## src/rtl/alu_issue_ctrl_if.sv

```systemverilog
// Instruction-in and response-out handshake bundle for alu_issue_ctrl.
// master = upstream issuer / downstream consumer side, slave = the controller.
interface alu_issue_ctrl_if #(
   parameter int BITS_DATA = 32,
   parameter int BITS_ADDR = 8
);
   logic                 in_valid;
   logic                 in_ready;
   logic [4:0]           in_opcode;
   logic [BITS_DATA-1:0] in_a;
   logic [BITS_DATA-1:0] in_b;
   logic [BITS_ADDR-1:0] in_target;
   logic                 res_valid;
   logic                 res_ready;
   logic [BITS_DATA-1:0] res_data;
   logic                 jmp_taken;
   logic [BITS_ADDR-1:0] jmp_addr;

   modport master (
      output in_valid, in_opcode, in_a, in_b, in_target, res_ready,
      input  in_ready, res_valid, res_data, jmp_taken, jmp_addr
   );

   modport slave (
      input  in_valid, in_opcode, in_a, in_b, in_target, res_ready,
      output in_ready, res_valid, res_data, jmp_taken, jmp_addr
   );
endinterface

```

## src/rtl/alu_issue_ctrl.sv

```systemverilog
// Execute-stage issue controller: drives the combinational ALU, keeps {C,S,O,Z}, resolves jumps.
// Optional retired-instruction counter is built only when ALU_CTRL_RETIRE_CNT_EN is defined.
module alu_issue_ctrl #(
   parameter int BITS_DATA = 32,
   parameter int BITS_ADDR = 8
) (
   input  logic                 clk,
   input  logic                 rst_n,
   alu_issue_ctrl_if.slave      bus,
   output logic [4:0]           alu_opcode,
   output logic [BITS_DATA-1:0] alu_operando_a,
   output logic [BITS_DATA-1:0] alu_operando_b,
   input  logic [BITS_DATA-1:0] alu_resultado,
   input  logic                 alu_C,
   input  logic                 alu_S,
   input  logic                 alu_O,
   input  logic                 alu_Z,
   output logic [3:0]           flags,
   output logic                 illegal_op,
   output logic                 halted,
   output logic [31:0]          retire_cnt
);

   localparam logic [4:0] OP_NOP = 5'd0;
   localparam logic [4:0] OP_NOT = 5'd1;
   localparam logic [4:0] OP_AND = 5'd2;
   localparam logic [4:0] OP_OR  = 5'd3;
   localparam logic [4:0] OP_XOR = 5'd4;
   localparam logic [4:0] OP_NEG = 5'd5;
   localparam logic [4:0] OP_ADD = 5'd6;
   localparam logic [4:0] OP_SUB = 5'd7;
   localparam logic [4:0] OP_MUL = 5'd8;
   localparam logic [4:0] OP_DIV = 5'd9;
   localparam logic [4:0] OP_MOD = 5'd10;
   localparam logic [4:0] OP_JMP = 5'd11;
   localparam logic [4:0] OP_JC  = 5'd12;
   localparam logic [4:0] OP_JS  = 5'd13;
   localparam logic [4:0] OP_JO  = 5'd14;
   localparam logic [4:0] OP_JZ  = 5'd15;
   localparam logic [4:0] OP_HLT = 5'd31;

   typedef enum logic [1:0] {IDLE, EXEC, RESP, HALT} state_t;

   state_t               state, state_nxt;
   logic [4:0]           op_p0;
   logic [BITS_DATA-1:0] a_p0, b_p0;
   logic [BITS_ADDR-1:0] tgt_p0;
   logic [BITS_DATA-1:0] res_p1;
   logic                 jmp_p1;
   logic [BITS_ADDR-1:0] addr_p1;
   logic [3:0]           flags_q;
   logic                 halted_q;
   logic                 capture, load_alu, load_jmp, set_halt, taken;

   function automatic logic is_alu_op(input logic [4:0] op);
      case (op)
         OP_NOT, OP_AND, OP_OR, OP_XOR, OP_NEG,
         OP_ADD, OP_SUB, OP_MUL, OP_DIV, OP_MOD: return 1'b1;
         default:                                return 1'b0;
      endcase
   endfunction

   function automatic logic is_jump(input logic [4:0] op);
      return (op >= OP_JMP) && (op <= OP_JZ);
   endfunction

   // Conditions test the flag register as it stood before this jump
   function automatic logic jump_taken(input logic [4:0] op, input logic [3:0] f);
      case (op)
         OP_JMP:  return 1'b1;
         OP_JC:   return f[3];
         OP_JS:   return f[2];
         OP_JO:   return f[1];
         OP_JZ:   return f[0];
         default: return 1'b0;
      endcase
   endfunction

   always_ff @(posedge clk or negedge rst_n) begin
      if (!rst_n) state <= IDLE;
      else        state <= state_nxt;
   end

   always_comb begin
      state_nxt  = state;
      capture    = 1'b0;
      load_alu   = 1'b0;
      load_jmp   = 1'b0;
      set_halt   = 1'b0;
      illegal_op = 1'b0;
      case (state)
         IDLE: begin
            if (bus.in_valid) begin
               capture   = 1'b1;
               state_nxt = EXEC;
            end
         end
         EXEC: begin
            if (is_alu_op(op_p0)) begin
               load_alu  = 1'b1;
               state_nxt = RESP;
            end else if (is_jump(op_p0)) begin
               load_jmp  = 1'b1;
               state_nxt = RESP;
            end else if (op_p0 == OP_NOP) begin
               state_nxt = IDLE;
            end else if (op_p0 == OP_HLT) begin
               set_halt  = 1'b1;
               state_nxt = HALT;
            end else begin
               illegal_op = 1'b1;
               state_nxt  = IDLE;
            end
         end
         RESP: begin
            if (bus.res_ready) state_nxt = IDLE;
         end
         HALT: state_nxt = HALT;
         default: state_nxt = IDLE;
      endcase
   end

   assign taken = jump_taken(op_p0, flags_q);

   // Stage p0: captured instruction, held through EXEC and beyond
   always_ff @(posedge clk or negedge rst_n) begin
      if (!rst_n) begin
         op_p0  <= '0;
         a_p0   <= '0;
         b_p0   <= '0;
         tgt_p0 <= '0;
      end else if (capture) begin
         op_p0  <= bus.in_opcode;
         a_p0   <= bus.in_a;
         b_p0   <= bus.in_b;
         tgt_p0 <= bus.in_target;
      end
   end

   // Stage p1: response registers and architectural flags
   always_ff @(posedge clk or negedge rst_n) begin
      if (!rst_n) begin
         res_p1   <= '0;
         jmp_p1   <= 1'b0;
         addr_p1  <= '0;
         flags_q  <= '0;
         halted_q <= 1'b0;
      end else begin
         if (load_alu) begin
            res_p1  <= alu_resultado;
            jmp_p1  <= 1'b0;
            addr_p1 <= '0;
            flags_q <= {alu_C, alu_S, alu_O, alu_Z};
         end else if (load_jmp) begin
            res_p1  <= '0;
            jmp_p1  <= taken;
            addr_p1 <= taken ? tgt_p0 : '0;
         end
         if (set_halt) halted_q <= 1'b1;
      end
   end

   assign bus.in_ready   = (state == IDLE);
   assign bus.res_valid  = (state == RESP);
   assign bus.res_data   = res_p1;
   assign bus.jmp_taken  = jmp_p1;
   assign bus.jmp_addr   = addr_p1;
   assign alu_opcode     = op_p0;
   assign alu_operando_a = a_p0;
   assign alu_operando_b = b_p0;
   assign flags          = flags_q;
   assign halted         = halted_q;

`ifdef ALU_CTRL_RETIRE_CNT_EN
   logic        retire_inc;
   logic [31:0] retire_q;

   // Responses retire on the handshake; NOP and HLT retire as they leave EXEC
   assign retire_inc = ((state == RESP) && bus.res_ready) ||
                       ((state == EXEC) && ((op_p0 == OP_NOP) || (op_p0 == OP_HLT)));

   always_ff @(posedge clk or negedge rst_n) begin
      if (!rst_n)          retire_q <= '0;
      else if (retire_inc) retire_q <= retire_q + 32'd1;
   end

   assign retire_cnt = retire_q;
`else
   assign retire_cnt = '0;
`endif

endmodule

```

## src/flat_wrapper.sv

```systemverilog
// flat-port wrapper written by rule: the top's interface ports become plain ports
module alu_issue_ctrl_flat 
#(
   parameter int BITS_DATA = 32,
   parameter int BITS_ADDR = 8
)
  (clk, rst_n, alu_opcode, alu_operando_a, alu_operando_b, alu_resultado, alu_C, alu_S, alu_O, alu_Z, flags, illegal_op, halted, retire_cnt, bus_in_valid, bus_in_opcode, bus_in_a, bus_in_b, bus_in_target, bus_res_ready, bus_in_ready, bus_res_valid, bus_res_data, bus_jmp_taken, bus_jmp_addr);
  alu_issue_ctrl_if #(.BITS_DATA(BITS_DATA), .BITS_ADDR(BITS_ADDR)) bus_i ();
  input  logic clk;
  input  logic rst_n;
  output logic [4:0] alu_opcode;
  output logic [BITS_DATA-1:0] alu_operando_a;
  output logic [BITS_DATA-1:0] alu_operando_b;
  input  logic [BITS_DATA-1:0] alu_resultado;
  input  logic alu_C;
  input  logic alu_S;
  input  logic alu_O;
  input  logic alu_Z;
  output logic [3:0] flags;
  output logic illegal_op;
  output logic halted;
  output logic [31:0] retire_cnt;
  input wire logic [$bits(bus_i.in_valid)-1:0] bus_in_valid;
  input wire logic [$bits(bus_i.in_opcode)-1:0] bus_in_opcode;
  input wire logic [$bits(bus_i.in_a)-1:0] bus_in_a;
  input wire logic [$bits(bus_i.in_b)-1:0] bus_in_b;
  input wire logic [$bits(bus_i.in_target)-1:0] bus_in_target;
  input wire logic [$bits(bus_i.res_ready)-1:0] bus_res_ready;
  output wire logic [$bits(bus_i.in_ready)-1:0] bus_in_ready;
  output wire logic [$bits(bus_i.res_valid)-1:0] bus_res_valid;
  output wire logic [$bits(bus_i.res_data)-1:0] bus_res_data;
  output wire logic [$bits(bus_i.jmp_taken)-1:0] bus_jmp_taken;
  output wire logic [$bits(bus_i.jmp_addr)-1:0] bus_jmp_addr;
  assign bus_i.in_valid = bus_in_valid;
  assign bus_i.in_opcode = bus_in_opcode;
  assign bus_i.in_a = bus_in_a;
  assign bus_i.in_b = bus_in_b;
  assign bus_i.in_target = bus_in_target;
  assign bus_i.res_ready = bus_res_ready;
  assign bus_in_ready = bus_i.in_ready;
  assign bus_res_valid = bus_i.res_valid;
  assign bus_res_data = bus_i.res_data;
  assign bus_jmp_taken = bus_i.jmp_taken;
  assign bus_jmp_addr = bus_i.jmp_addr;
  alu_issue_ctrl #(.BITS_DATA(BITS_DATA), .BITS_ADDR(BITS_ADDR)) u_core (.clk(clk), .rst_n(rst_n), .bus(bus_i), .alu_opcode(alu_opcode), .alu_operando_a(alu_operando_a), .alu_operando_b(alu_operando_b), .alu_resultado(alu_resultado), .alu_C(alu_C), .alu_S(alu_S), .alu_O(alu_O), .alu_Z(alu_Z), .flags(flags), .illegal_op(illegal_op), .halted(halted), .retire_cnt(retire_cnt));
endmodule
```

## config.mk

```make
export PLATFORM = ihp-sg13g2
export DESIGN_NAME = alu_issue_ctrl_flat
export DESIGN_NICKNAME = d
export VERILOG_FILES = /design/src/rtl/alu_issue_ctrl_if.sv /design/src/rtl/alu_issue_ctrl.sv /design/src/flat_wrapper.sv
export SDC_FILE = /design/constraint.sdc
export NUM_CORES = 1
export LEC_CHECK = 0
export BUFFER_PORTS_ARGS = -buffer_cell sg13g2_buf_2
export CELL_PAD_IN_SITES_DETAIL_PLACEMENT = 1
export CELL_PAD_IN_SITES_GLOBAL_PLACEMENT = 2
export CORE_ASPECT_RATIO = 0.9
export CORE_UTILIZATION = 33
export CTS_CLUSTER_DIAMETER = 120
export DETAILED_ROUTE_END_ITERATION = 8
export PLACE_DENSITY = 0.95
export SLEW_MARGIN = 20
export SYNTH_ARGS = -nofsm -noshare
export SYNTH_HDL_FRONTEND = slang
export SYNTH_SLANG_ARGS = --single-unit
```

## constraint.sdc

```tcl
create_clock -name clk -period 3.2 [get_ports clk]
set_input_delay 0.48 -clock clk [delete_from_list [all_inputs] [get_ports clk]]
set_output_delay 0.48 -clock clk [all_outputs]
set_load 0.005 [all_outputs]
```

==> flow_summary.json, run 1 <==
{
  "grt_pass1_wl_um": 36230,
  "setup_viol": 0,
  "cts_root_buf": "buf_8",
  "finalCriticalPeriod_ns": 1.611,
  "metal4RoutedLength_um": 127,
  "dieArea_um2": 41350,
  "dp_cells": 672,
  "fin_area_um2": 13050,
  "timing.rr.end": "u_core.alu_operando_b[14]",
  "die_h_um": 194.7,
  "core-area_um2": 27450,
  "wire_per_inst_um": 34.04,
  "vias": 3900,
  "synth_cells": 412,
  "final_cells": 724,
  "hold_viol": 0,
  "cts_resized": 0,
  "cts_sinks": 125,
  "failed_checks": "fanout limit",
  "slew_headroom_pct": 83.06,
  "antenna_left": 0,
  "antenna_found_initial": 0,
  "outcome": "complete, but fails checks",
  "rsz0062_at_grt": "false",
  "diodes": 0,
  "drv_fanout": 1,
  "setup.worst_path.start": "u_core.alu_opcode[0]",
  "worstRegToRegCells": 4,
  "crit_arrival_ns": 1.13,
  "fmax_ghz": 0.6206,
  "cp-end-kind": "output port",
  "wl_metal3_um": 10380,
  "finalCritPeriodShare_pct": 50.35,
  "drtIter0Drc": 112,
  "initial_utilization_pct": 34.05,
  "crit_type": "flip-flop to output port",
  "reg2reg_slack_ns": 1.73,
  "min_path_type": "flip-flop to flip-flop",
  "vdd_drop_max_mv": 9.018,
  "powerDensity_nw_per_um2": 332.9,
  "wl_um": 24640,
  "grt_max_degree": 17,
  "syn2layout_area_growth_pct": 39.56,
  "globalplace.congestion": 0.5536,
  "leakage_uw": 0.9442,
  "postPlaceCellArea_um2": 11530,
  "ctsHtreeMaxLevel": 5,
  "yosys_register_bits": 125,
  "finalSetupTns_ns": 0,
  "drc": 0,
  "finClkSkew_ns": 0.009312,
  "taps": 0,
  "drt_first_pass_iters": 4,
  "cts.clk_slew.worst_paths_ns": 0.02,
  "cts_max_path_buffers": 3,
  "clk_latency_ns": 0.37,
  "start_kind": "flip-flop",
  "viasPerCell": 5.387,
  "port_buffers": 234,
  "rows": 41,
  "nets": 840,
  "required_ns": 2.72,
  "grt_use_total_pct": 7.851,
  "hold_buffers": 0,
  "drive_above_1_share_pct": 40.19,
  "ys_warn_count": 1,
  "first_global_vias": 4444,
  "worst_pin_slew_ns": 0.4249,
  "yosysSeqAreaShare_pct": 65.51,
  "syn_avg_cell_area_um2": 22.69,
  "dp_hpwl_um": 19920,
  "postCtsSetupBuffers": 0,
  "netlist_area_um2": 9348,
  "drv_cap": 0,
  "cts_made_buffers": 49,
  "r2r-start": "u_core.state[0]",
  "cts_tree": "done",
  "endpoint": "illegal_op",
  "slew_viol_final": 0,
  "worstPathMaxFanout": 7,
  "ios": 267,
  "grt-ovfl-total": 0,
  "drt-metal2-wl_um": 14130,
  "fp.dieW_um": 212.4,
  "synth.distinct_cells": 24
}
worst max-delay path, cell delays in order (launching register included):
cell and delay [ns]:
dfrbpq_1 0.25, and2_1 0.15, and4_1 0.22, nor2_1 0.06, buf_2 0.09
state kept, by name (all words and copies together), names as in the netlist:
| signal | flops |
|---|---|
| u_core.state | 2 |
| u_core.bus.jmp_taken | 1 |
| u_core.alu_operando_b | 32 |
| u_core.halted | 1 |
| u_core.flags | 4 |
| u_core.alu_opcode | 5 |
| u_core.bus.jmp_addr | 8 |
| u_core.bus.res_data | 32 |
| u_core.alu_operando_a | 32 |
| u_core.tgt_p0 | 8 |
report_power, final:
part	switching, uW	internal [uW]
clock	581	1480
sequential	21.8	2100
combinational	70.2	86.3
total	673	3670
cell usage after synthesis, drive strengths merged:
library cell | number | share of area (%)
o21ai | 34 | 3.3
inv | 36 | 2.1
tielo | 1 | 0.078
or4 | 1 | 0.16
a221oi | 1 | 0.16
nand2 | 51 | 4.0
and2 | 2 | 0.19
nor3 | 3 | 0.29
dfrbpq | 125 | 66
a21o | 1 | 0.14
nor4 | 2 | 0.47
nor2b | 1 | 0.097
and4 | 1 | 0.16
a21oi | 12 | 1.2
nand2b | 4 | 0.39
buf | 52 | 5.8
mux2 | 81 | 16
nor2 | 4 | 0.31
worst min-delay path by stage:
stage / startpoint / to / slack, ns / depth (start not counted)
floorplan: u_core.bus.res_data[10] / u_core.bus.res_data[10] / 0.27 / 2
finish: u_core.bus.res_data[13] / u_core.bus.res_data[13] / 0.28 / 2
global placement: u_core.bus.res_data[3] / u_core.bus.res_data[3] / 0.27 / 2
CTS: alu_resultado[12] / u_core.bus.res_data[12] / 0.27 / 3
detailed placement: u_core.bus.res_data[27] / u_core.bus.res_data[27] / 0.28 / 2
global route: alu_resultado[0] / u_core.bus.res_data[0] / 0.26 / 3
routing by layer:
metal	GRT usage, %	up-vias	share of wire, %
Metal5	0	-	0
Metal4	0	0	0.52
Metal3	11.82	18	42
Metal2	20.42	1856	57
Metal1	-	2026	-
layout make-up:
type / count / area [um^2]
tie cells: 32 / 232.2
clock inverters: 3 / 16.33
flip-flops and latches: 125 / 6124
clock buffers: 49 / 1504
repair buffers: 281 / 2491
multi-input cells: 198 / 2480
inverters: 36 / 197.8
fillers: 1777 / 14400
per-stage QoR:
stage	util (%)	setup WS [ns]	hold WS [ns]	total power (uW)
4_1_cts	47.52	1.565	0.2693	4368
6_report	47.52	1.589	0.2839	4342
3_3_place_gp	41.99	1.485	0.2714	2283
2_1_floorplan	-	1.953	0.2697	2176
5_1_grt	47.52	1.488	0.2567	4471
3_5_place_dp	41.99	1.370	0.2765	2289
logic make-up after synthesis:
kind of cell	after synthesis	share of synthesized area [%]
buffers and inverters	88	7.880
multiplexers	81	15.72
AND/OR/NAND/NOR	69	6.056
flip-flops	125	65.51
AO/OA/AOI/OAI	48	4.755
other	1	0.07764
placed cells by master, fill, tap and decap left out, types with 2 or more instances in the layout:
cell type,netlist,routed
inv_1,35,38
and2_1,2,2
buf_8,2,34
nor3_1,3,3
buf_2,4,236
nor2_1,4,4
mux2_1,81,81
a21oi_1,12,12
dfrbpq_1,125,125
buf_1,42,43
nor4_2,2,2
nand2b_1,4,4
tielo,1,32
nand2_1,50,50
o21ai_1,34,34
buf_16,3,16
Note: power is estimated with default switching activity, not from simulation.
==> run 2: changes to the inputs <==
--- a/config.mk
+++ b/config.mk
@@ -9,10 +9,10 @@
 export CELL_PAD_IN_SITES_DETAIL_PLACEMENT = 1
 export CELL_PAD_IN_SITES_GLOBAL_PLACEMENT = 2
 export CORE_ASPECT_RATIO = 0.9
-export CORE_UTILIZATION = 33
+export CORE_UTILIZATION = 31
 export CTS_CLUSTER_DIAMETER = 120
 export DETAILED_ROUTE_END_ITERATION = 8
-export PLACE_DENSITY = 0.95
+export PLACE_DENSITY = 0.91
 export SLEW_MARGIN = 20
 export SYNTH_ARGS = -nofsm -noshare
 export SYNTH_HDL_FRONTEND = slang
==> constraint.sdc (replaced) <==
create_clock -name clk -period 1.53 [get_ports clk]
set_input_delay 0.2295 -clock clk [delete_from_list [all_inputs] [get_ports clk]]
set_output_delay 0.2295 -clock clk [all_outputs]
set_load 0.005 [all_outputs]
==> run 2 against run 1 <==
  * The flow still finishes with violations (fanout limit)
  * Count of clock-buffer cells in the layout unchanged
  * Critical path depth unchanged
  * Final cell count up 1.7%
  * Die area up 5.3%
==> flow_summary.json, run 2 (same netlist as run 1, synthesis figures left out) <==
{
  "hold_ws_ns": 0.04459,
  "slew_viol_final": 0,
  "layout.cells.most_common": "buf_2",
  "path_buf_inv": 1,
  "path_cells": "and2_1, and4_1, nor2_1, buf_2",
  "grt_pass1_wl_um": 35700,
  "dieArea_um2": 43550,
  "wire_per_inst_um": 33.13,
  "antenna_left": 0,
  "cts_tree": "done",
  "viasPerCell": 5.405,
  "fillCellCount": 1945,
  "port_buffers": 234,
  "failed_checks": "fanout limit",
  "cts_root_buf": "buf_8",
  "fmax_ghz": 0.7298,
  "critical-path-slowest-cell": "dfrbpq_1",
  "start_kind": "flip-flop",
  "antenna_found_initial": 0,
  "ctsHtreeMaxLevel": 5,
  "drt_first_pass_iters": 4,
  "hold_viol": 0,
  "fp.dieW_um": 218.0,
  "dp_hpwl_um": 19720,
  "finalCriticalPeriod_ns": 1.370,
  "finalSetupTns_ns": 0,
  "min_path_cells": 3,
  "setup_viol": 0,
  "hold_end": "u_core.bus.res_data[23]",
  "r2r-start": "u_core.alu_opcode[3]",
  "finalCritPeriodShare_pct": 89.56,
  "reg2reg_slack_ns": 0.20,
  "syn2layout_area_growth_pct": 40.59,
  "worstRegToRegCells": 6,
  "die_h_um": 199.7,
  "worst_pin_slew_ns": 0.2436,
  "cp-end-kind": "output port",
  "grt_use_total_pct": 7.365,
  "drt-metal2-wl_um": 14480,
  "rows": 43,
  "worstPathMaxFanout": 7,
  "cts_max_path_buffers": 3,
  "powerDensity_nw_per_um2": 691.9,
  "mostFrequentLayoutCells": "buf_2 (245), dfrbpq_1 (125), mux2_1 (81)",
  "first_global_vias": 4464,
  "ios": 267,
  "grt-ovfl-total": 0,
  "cts.clk_slew.worst_paths_ns": 0.02,
  "drtIter0Drc": 148,
  "initial_utilization_pct": 31.53,
  "cts_sinks": 125,
  "clk_latency_ns": 0.36,
  "drv_fanout": 1,
  "crit_arrival_ns": 1.14,
  "cts_made_buffers": 49,
  "postPlaceCellArea_um2": 11620,
  "fin_area_um2": 13140,
  "grt_max_degree": 17,
  "rsz0062_at_grt": "false",
  "metal4RoutedLength_um": 283,
  "drive_above_1_share_pct": 40.63,
  "diodes": 0,
  "nets": 852,
  "leakage_uw": 1.077,
  "hold_path_startpoint": "alu_resultado[23]",
  "required_ns": 1.30,
  "wl_metal3_um": 9623,
  "taps": 0,
  "globalplace.congestion": 0.5436,
  "core-area_um2": 29650,
  "vdd_drop_max_mv": 16.86,
  "timing.rr.end": "u_core.bus.res_data[0]",
  "vias": 3978,
  "crit_path_max_incr_delay_ns": 0.24,
  "wl_um": 24380,
  "drv_cap": 0,
  "min_path_type": "input pin to flip-flop",
  "cp_top_family": "simple AND/OR/NAND/NOR gates",
  "slew_headroom_pct": 90.29,
  "finClkSkew_ns": 0.004483,
  "finish.utilization_pct": 44.33,
  "crit_type": "flip-flop to output port",
  "drc": 0,
  "outcome": "complete, but fails checks"
}
[run 2: cell types whose count changed in the layout (fill, tap and decap cells not counted), sizes merged]
cell,change
buf,+12
[run 2: per-layer routing]
layer	GRT usage [%]	share of wire (%)	vias to the layer above
Metal3	10.65	39	38
Metal5	0	0	-
Metal2	19.94	59	1887
Metal1	-	-	2053
Metal4	0	1.2	0
[run 2: stage by stage]
step	worst slack, ns	cells	total power (uW)
2_1_floorplan	0.4850	443	4550
3_3_place_gp	0.2780	682	4777
3_5_place_dp	0.1309	684	4791
4_1_cts	0.06848	736	9148
5_1_grt	0.04542	736	9340
6_report	0.1598	736	9093
[run 2: final cells by class]
class / instances / area [um^2] / area share (%)
Clock buffer: 49 / 1504 / 11.45
Clock inverter: 3 / 16.33 / 0.1243
Inverter: 36 / 197.8 / 1.505
Multi-Input combinational cell: 198 / 2480 / 18.87
Sequential cell: 125 / 6124 / 46.60
Tie cell: 32 / 232.2 / 1.767
Timing Repair Buffer: 293 / 2587 / 19.69
[run 2: worst max-delay path by stage]
stage | start | depth (start not counted) | end | slack [ns]
5_1_grt | u_core.alu_opcode[3] | 6 | u_core.bus.res_data[31] | 0.05
4_1_cts | u_core.alu_opcode[3] | 6 | u_core.bus.res_data[31] | 0.07
2_1_floorplan | u_core.alu_opcode[2] | 6 | u_core.bus.res_data[10] | 0.49
6_report | u_core.alu_opcode[0] | 4 | illegal_op | 0.16
3_5_place_dp | u_core.alu_opcode[3] | 6 | u_core.bus.res_data[31] | 0.13
3_3_place_gp | u_core.alu_opcode[3] | 6 | u_core.bus.res_data[8] | 0.28
[run 2: tightest hold or removal path, cell delays in order]
cell,delay (ns)
buf_2,0.06
inv_1,0.03
o21ai_1,0.05
[run 2: power breakdown]
| group | switching [uW] | internal [uW] | total (uW) |
|---|---|---|---|
| Clock | 1230 | 3100 | 4330 |
| Combinational | 144 | 183 | 327 |
| Sequential | 43.1 | 4390 | 4440 |
[run 2: what timing repair did]
| item | CTS | global route |
|---|---|---|
| hold buffers | 0 | 0 |
| gates resized for setup | 0 | 2 |
| endpoints found under the setup margin | 0 | 7 |
| setup buffers | 0 | 0 |
==> run 3: changes to the inputs <==
==> constraint.sdc (replaced) <==
create_clock -name clk -period 1.4 [get_ports clk]
set_input_delay 0.21 -clock clk [delete_from_list [all_inputs] [get_ports clk]]
set_output_delay 0.21 -clock clk [all_outputs]
set_load 0.005 [all_outputs]
==> run 3 against run 2 <==
  * The flow still finishes with violations (fanout limit)
  * Die area unchanged
  * Combinational power up 23%
  * Final cell count up 2.2%
  * Count of clock-buffer cells in the layout unchanged
  * Register-to-register slack worse by 0.06 ns
  * Clock skew up 0.0031 ns
  * Design area up 2.7%
  * Global-route usage about the same
  * Via count up 2.4%
  * Sequential power up 9.2%
  * Critical path type unchanged
  * Critical endpoint unchanged
  * Largest cell class unchanged
  * Highest routed layer unchanged
==> flow_summary.json, run 3 (same netlist as run 1, synthesis figures left out) <==
{
  "outcome": "complete, but fails checks",
  "failed_checks": "fanout limit",
  "vias": 4073,
  "drv_fanout": 1,
  "cts_sinks": 125,
  "p_int_uw": 8421,
  "diodes": 0,
  "cts.clk_slew.worst_paths_ns": 0.02,
  "place_ws_ns": 0.1334,
  "cts_tree": "done",
  "combPwrFrac_pct": 4.0,
  "fp.dieW_um": 218.0,
  "grt_max_degree": 17,
  "finClkSkew_ns": 0.007611,
  "leakage_uw": 1.058,
  "setup_ws_ns": 0.1175,
  "initial_utilization_pct": 31.53,
  "dp_cells": 680,
  "first_global_vias": 4415,
  "dp_hpwl_um": 19940,
  "antenna_found_initial": 0,
  "required_ns": 1.19,
  "drive_above_1_share_pct": 40.82,
  "pwr-share-clk_pct": 47.4,
  "die_h_um": 199.7,
  "worstPathMaxFanout": 7,
  "rows": 43,
  "power_frac_seq_pct": 48.6,
  "fin_area_um2": 13500,
  "mostFrequentLayoutCells": "buf_2 (244), dfrbpq_1 (123), mux2_1 (81)",
  "final_cells": 752,
  "rsz0062_at_grt": "false",
  "core-area_um2": 29650,
  "postPlaceCellArea_um2": 11640,
  "switching_share_pct": 15.55,
  "path_cells": "and2_2, and4_2, nor2_1, buf_2",
  "finalCriticalPeriod_ns": 1.283,
  "cp-end-kind": "output port",
  "crit_path_max_incr_delay_ns": 0.22,
  "grt_use_total_pct": 7.345,
  "drv_cap": 0,
  "min_path_type": "input pin to flip-flop",
  "layout.cells.most_common": "buf_2",
  "slew_headroom_pct": 90.00,
  "taps": 0,
  "cts_root_buf": "buf_8",
  "clk_latency_ns": 0.37,
  "finalSetupTns_ns": 0,
  "finalCritPeriodShare_pct": 91.61,
  "ios": 267,
  "wire_per_inst_um": 33.92,
  "dieArea_um2": 43550,
  "slew_viol_final": 0,
  "worst_pin_slew_ns": 0.2507,
  "viasPerCell": 5.416,
  "wl_um": 25510,
  "cp_top_family": "simple AND/OR/NAND/NOR gates",
  "path_buf_inv": 1,
  "cts_made_buffers": 49,
  "ctsHtreeMaxLevel": 5,
  "setup_viol": 0,
  "postCtsSetupBuffers": 0,
  "crit_arrival_ns": 1.07,
  "antenna_left": 0,
  "globalplace.congestion": 0.5477,
  "fmax_ghz": 0.7797,
  "drt_first_pass_iters": 4,
  "powerDensity_nw_per_um2": 738.8,
  "vdd_drop_max_mv": 9.928,
  "crit_type": "flip-flop to output port",
  "critical-path-slowest-cell": "dfrbpq_2",
  "cts_max_path_buffers": 3,
  "grt_pass1_wl_um": 35170,
  "drc": 0,
  "hold_viol": 0,
  "grt-ovfl-total": 0,
  "syn2layout_area_growth_pct": 44.41,
  "p_switching_uw": 1550,
  "drtIter0Drc": 146,
  "start_kind": "flip-flop",
  "nets": 868,
  "p_total_uw": 9973,
  "port_buffers": 234
}
run 3: cell count changes in the layout (fill, tap and decap cells not counted):
| cell | before | now |
|---|---|---|
| dlygate4sd3_1 | 0 | 20 |
| buf_1 | 47 | 39 |
| buf_4 | 0 | 3 |
| buf_8 | 34 | 36 |
| dfrbpq_1 | 125 | 123 |
| dfrbpq_2 | 0 | 2 |
| and2_1 | 2 | 1 |
| and2_2 | 0 | 1 |
| and4_1 | 1 | 0 |
| and4_2 | 0 | 1 |
| buf_2 | 245 | 244 |
run 3: metrics by stage:
stage	hold slack, ns	utilization, %
after floorplan	0.2697	-
after global placement	0.2709	39.27
after detailed placement	0.2783	39.27
after CTS	0.002699	44.40
after global routing	-0.002123	45.53
final	0.02312	45.53
run 3: metal layers:
layer / global-route usage, % / up-vias / share of wire [%] / routed length (um)
Metal4: 0 / 0 / 1.2 / 305
Metal3: 10.99 / 53 / 40 / 10170
Metal2: 19.41 / 1934 / 59 / 15030
Metal5: 0 / - / 0 / 0
Metal1: - / 2086 / - / -
run 3: what timing repair did:
item / 4_1_cts / 5_1_grt
setup endpoints to repair: 0 / 1
hold endpoints to repair: 0 / 20
hold buffers: 0 / 20
resized for setup: 0 / 5
run 3: final timing paths:
kind,startpoint,slack (ns),to,cells after the start
worst max register to register,u_core.alu_opcode[1],0.14,u_core.bus.res_data[2],7
worst min register to register,u_core.bus.res_data[18],0.28,u_core.bus.res_data[18],2
min in group asynchronous,rst_n,0.22,u_core.bus.res_data[9],2
worst max-delay path,u_core.alu_opcode[0],0.12,illegal_op,4
max in group asynchronous,rst_n,0.77,u_core.bus.res_data[31],3
worst min-delay path,alu_resultado[18],0.02,u_core.bus.res_data[18],3
run 3: worst register-to-register path: cells and delay by family (launching register included):
| kind | cells | stage delay [ns] |
|---|---|---|
| AOI/OAI and AO/OA | 1 | 0.05 |
| buffers and inverters | 3 | 0.40 |
| DFF | 1 | 0.21 |
| and+or+nand+nor | 3 | 0.46 |
run 3: layout make-up:
cell class	instances	area, um^2
fill	1943	16150
sequential	125	6127
timing repair buffer	309	2938
multi-input combinational	198	2484
clock buffer	49	1504
tie	32	232.2
inverter	36	197.8
clock inverter	3	16.33
run 3: power by group through the flow:
| stage | clock, uW | sequential [uW] | combinational [uW] |
|---|---|---|---|
| after floorplan | 0 | 4870 | 98.6 |
| after global placement | 0 | 4870 | 350 |
| after detailed placement | 0 | 4880 | 362 |
| after CTS | 4780 | 4850 | 364 |
| after global routing | 4980 | 4860 | 438 |
| final | 4720 | 4850 | 402 |
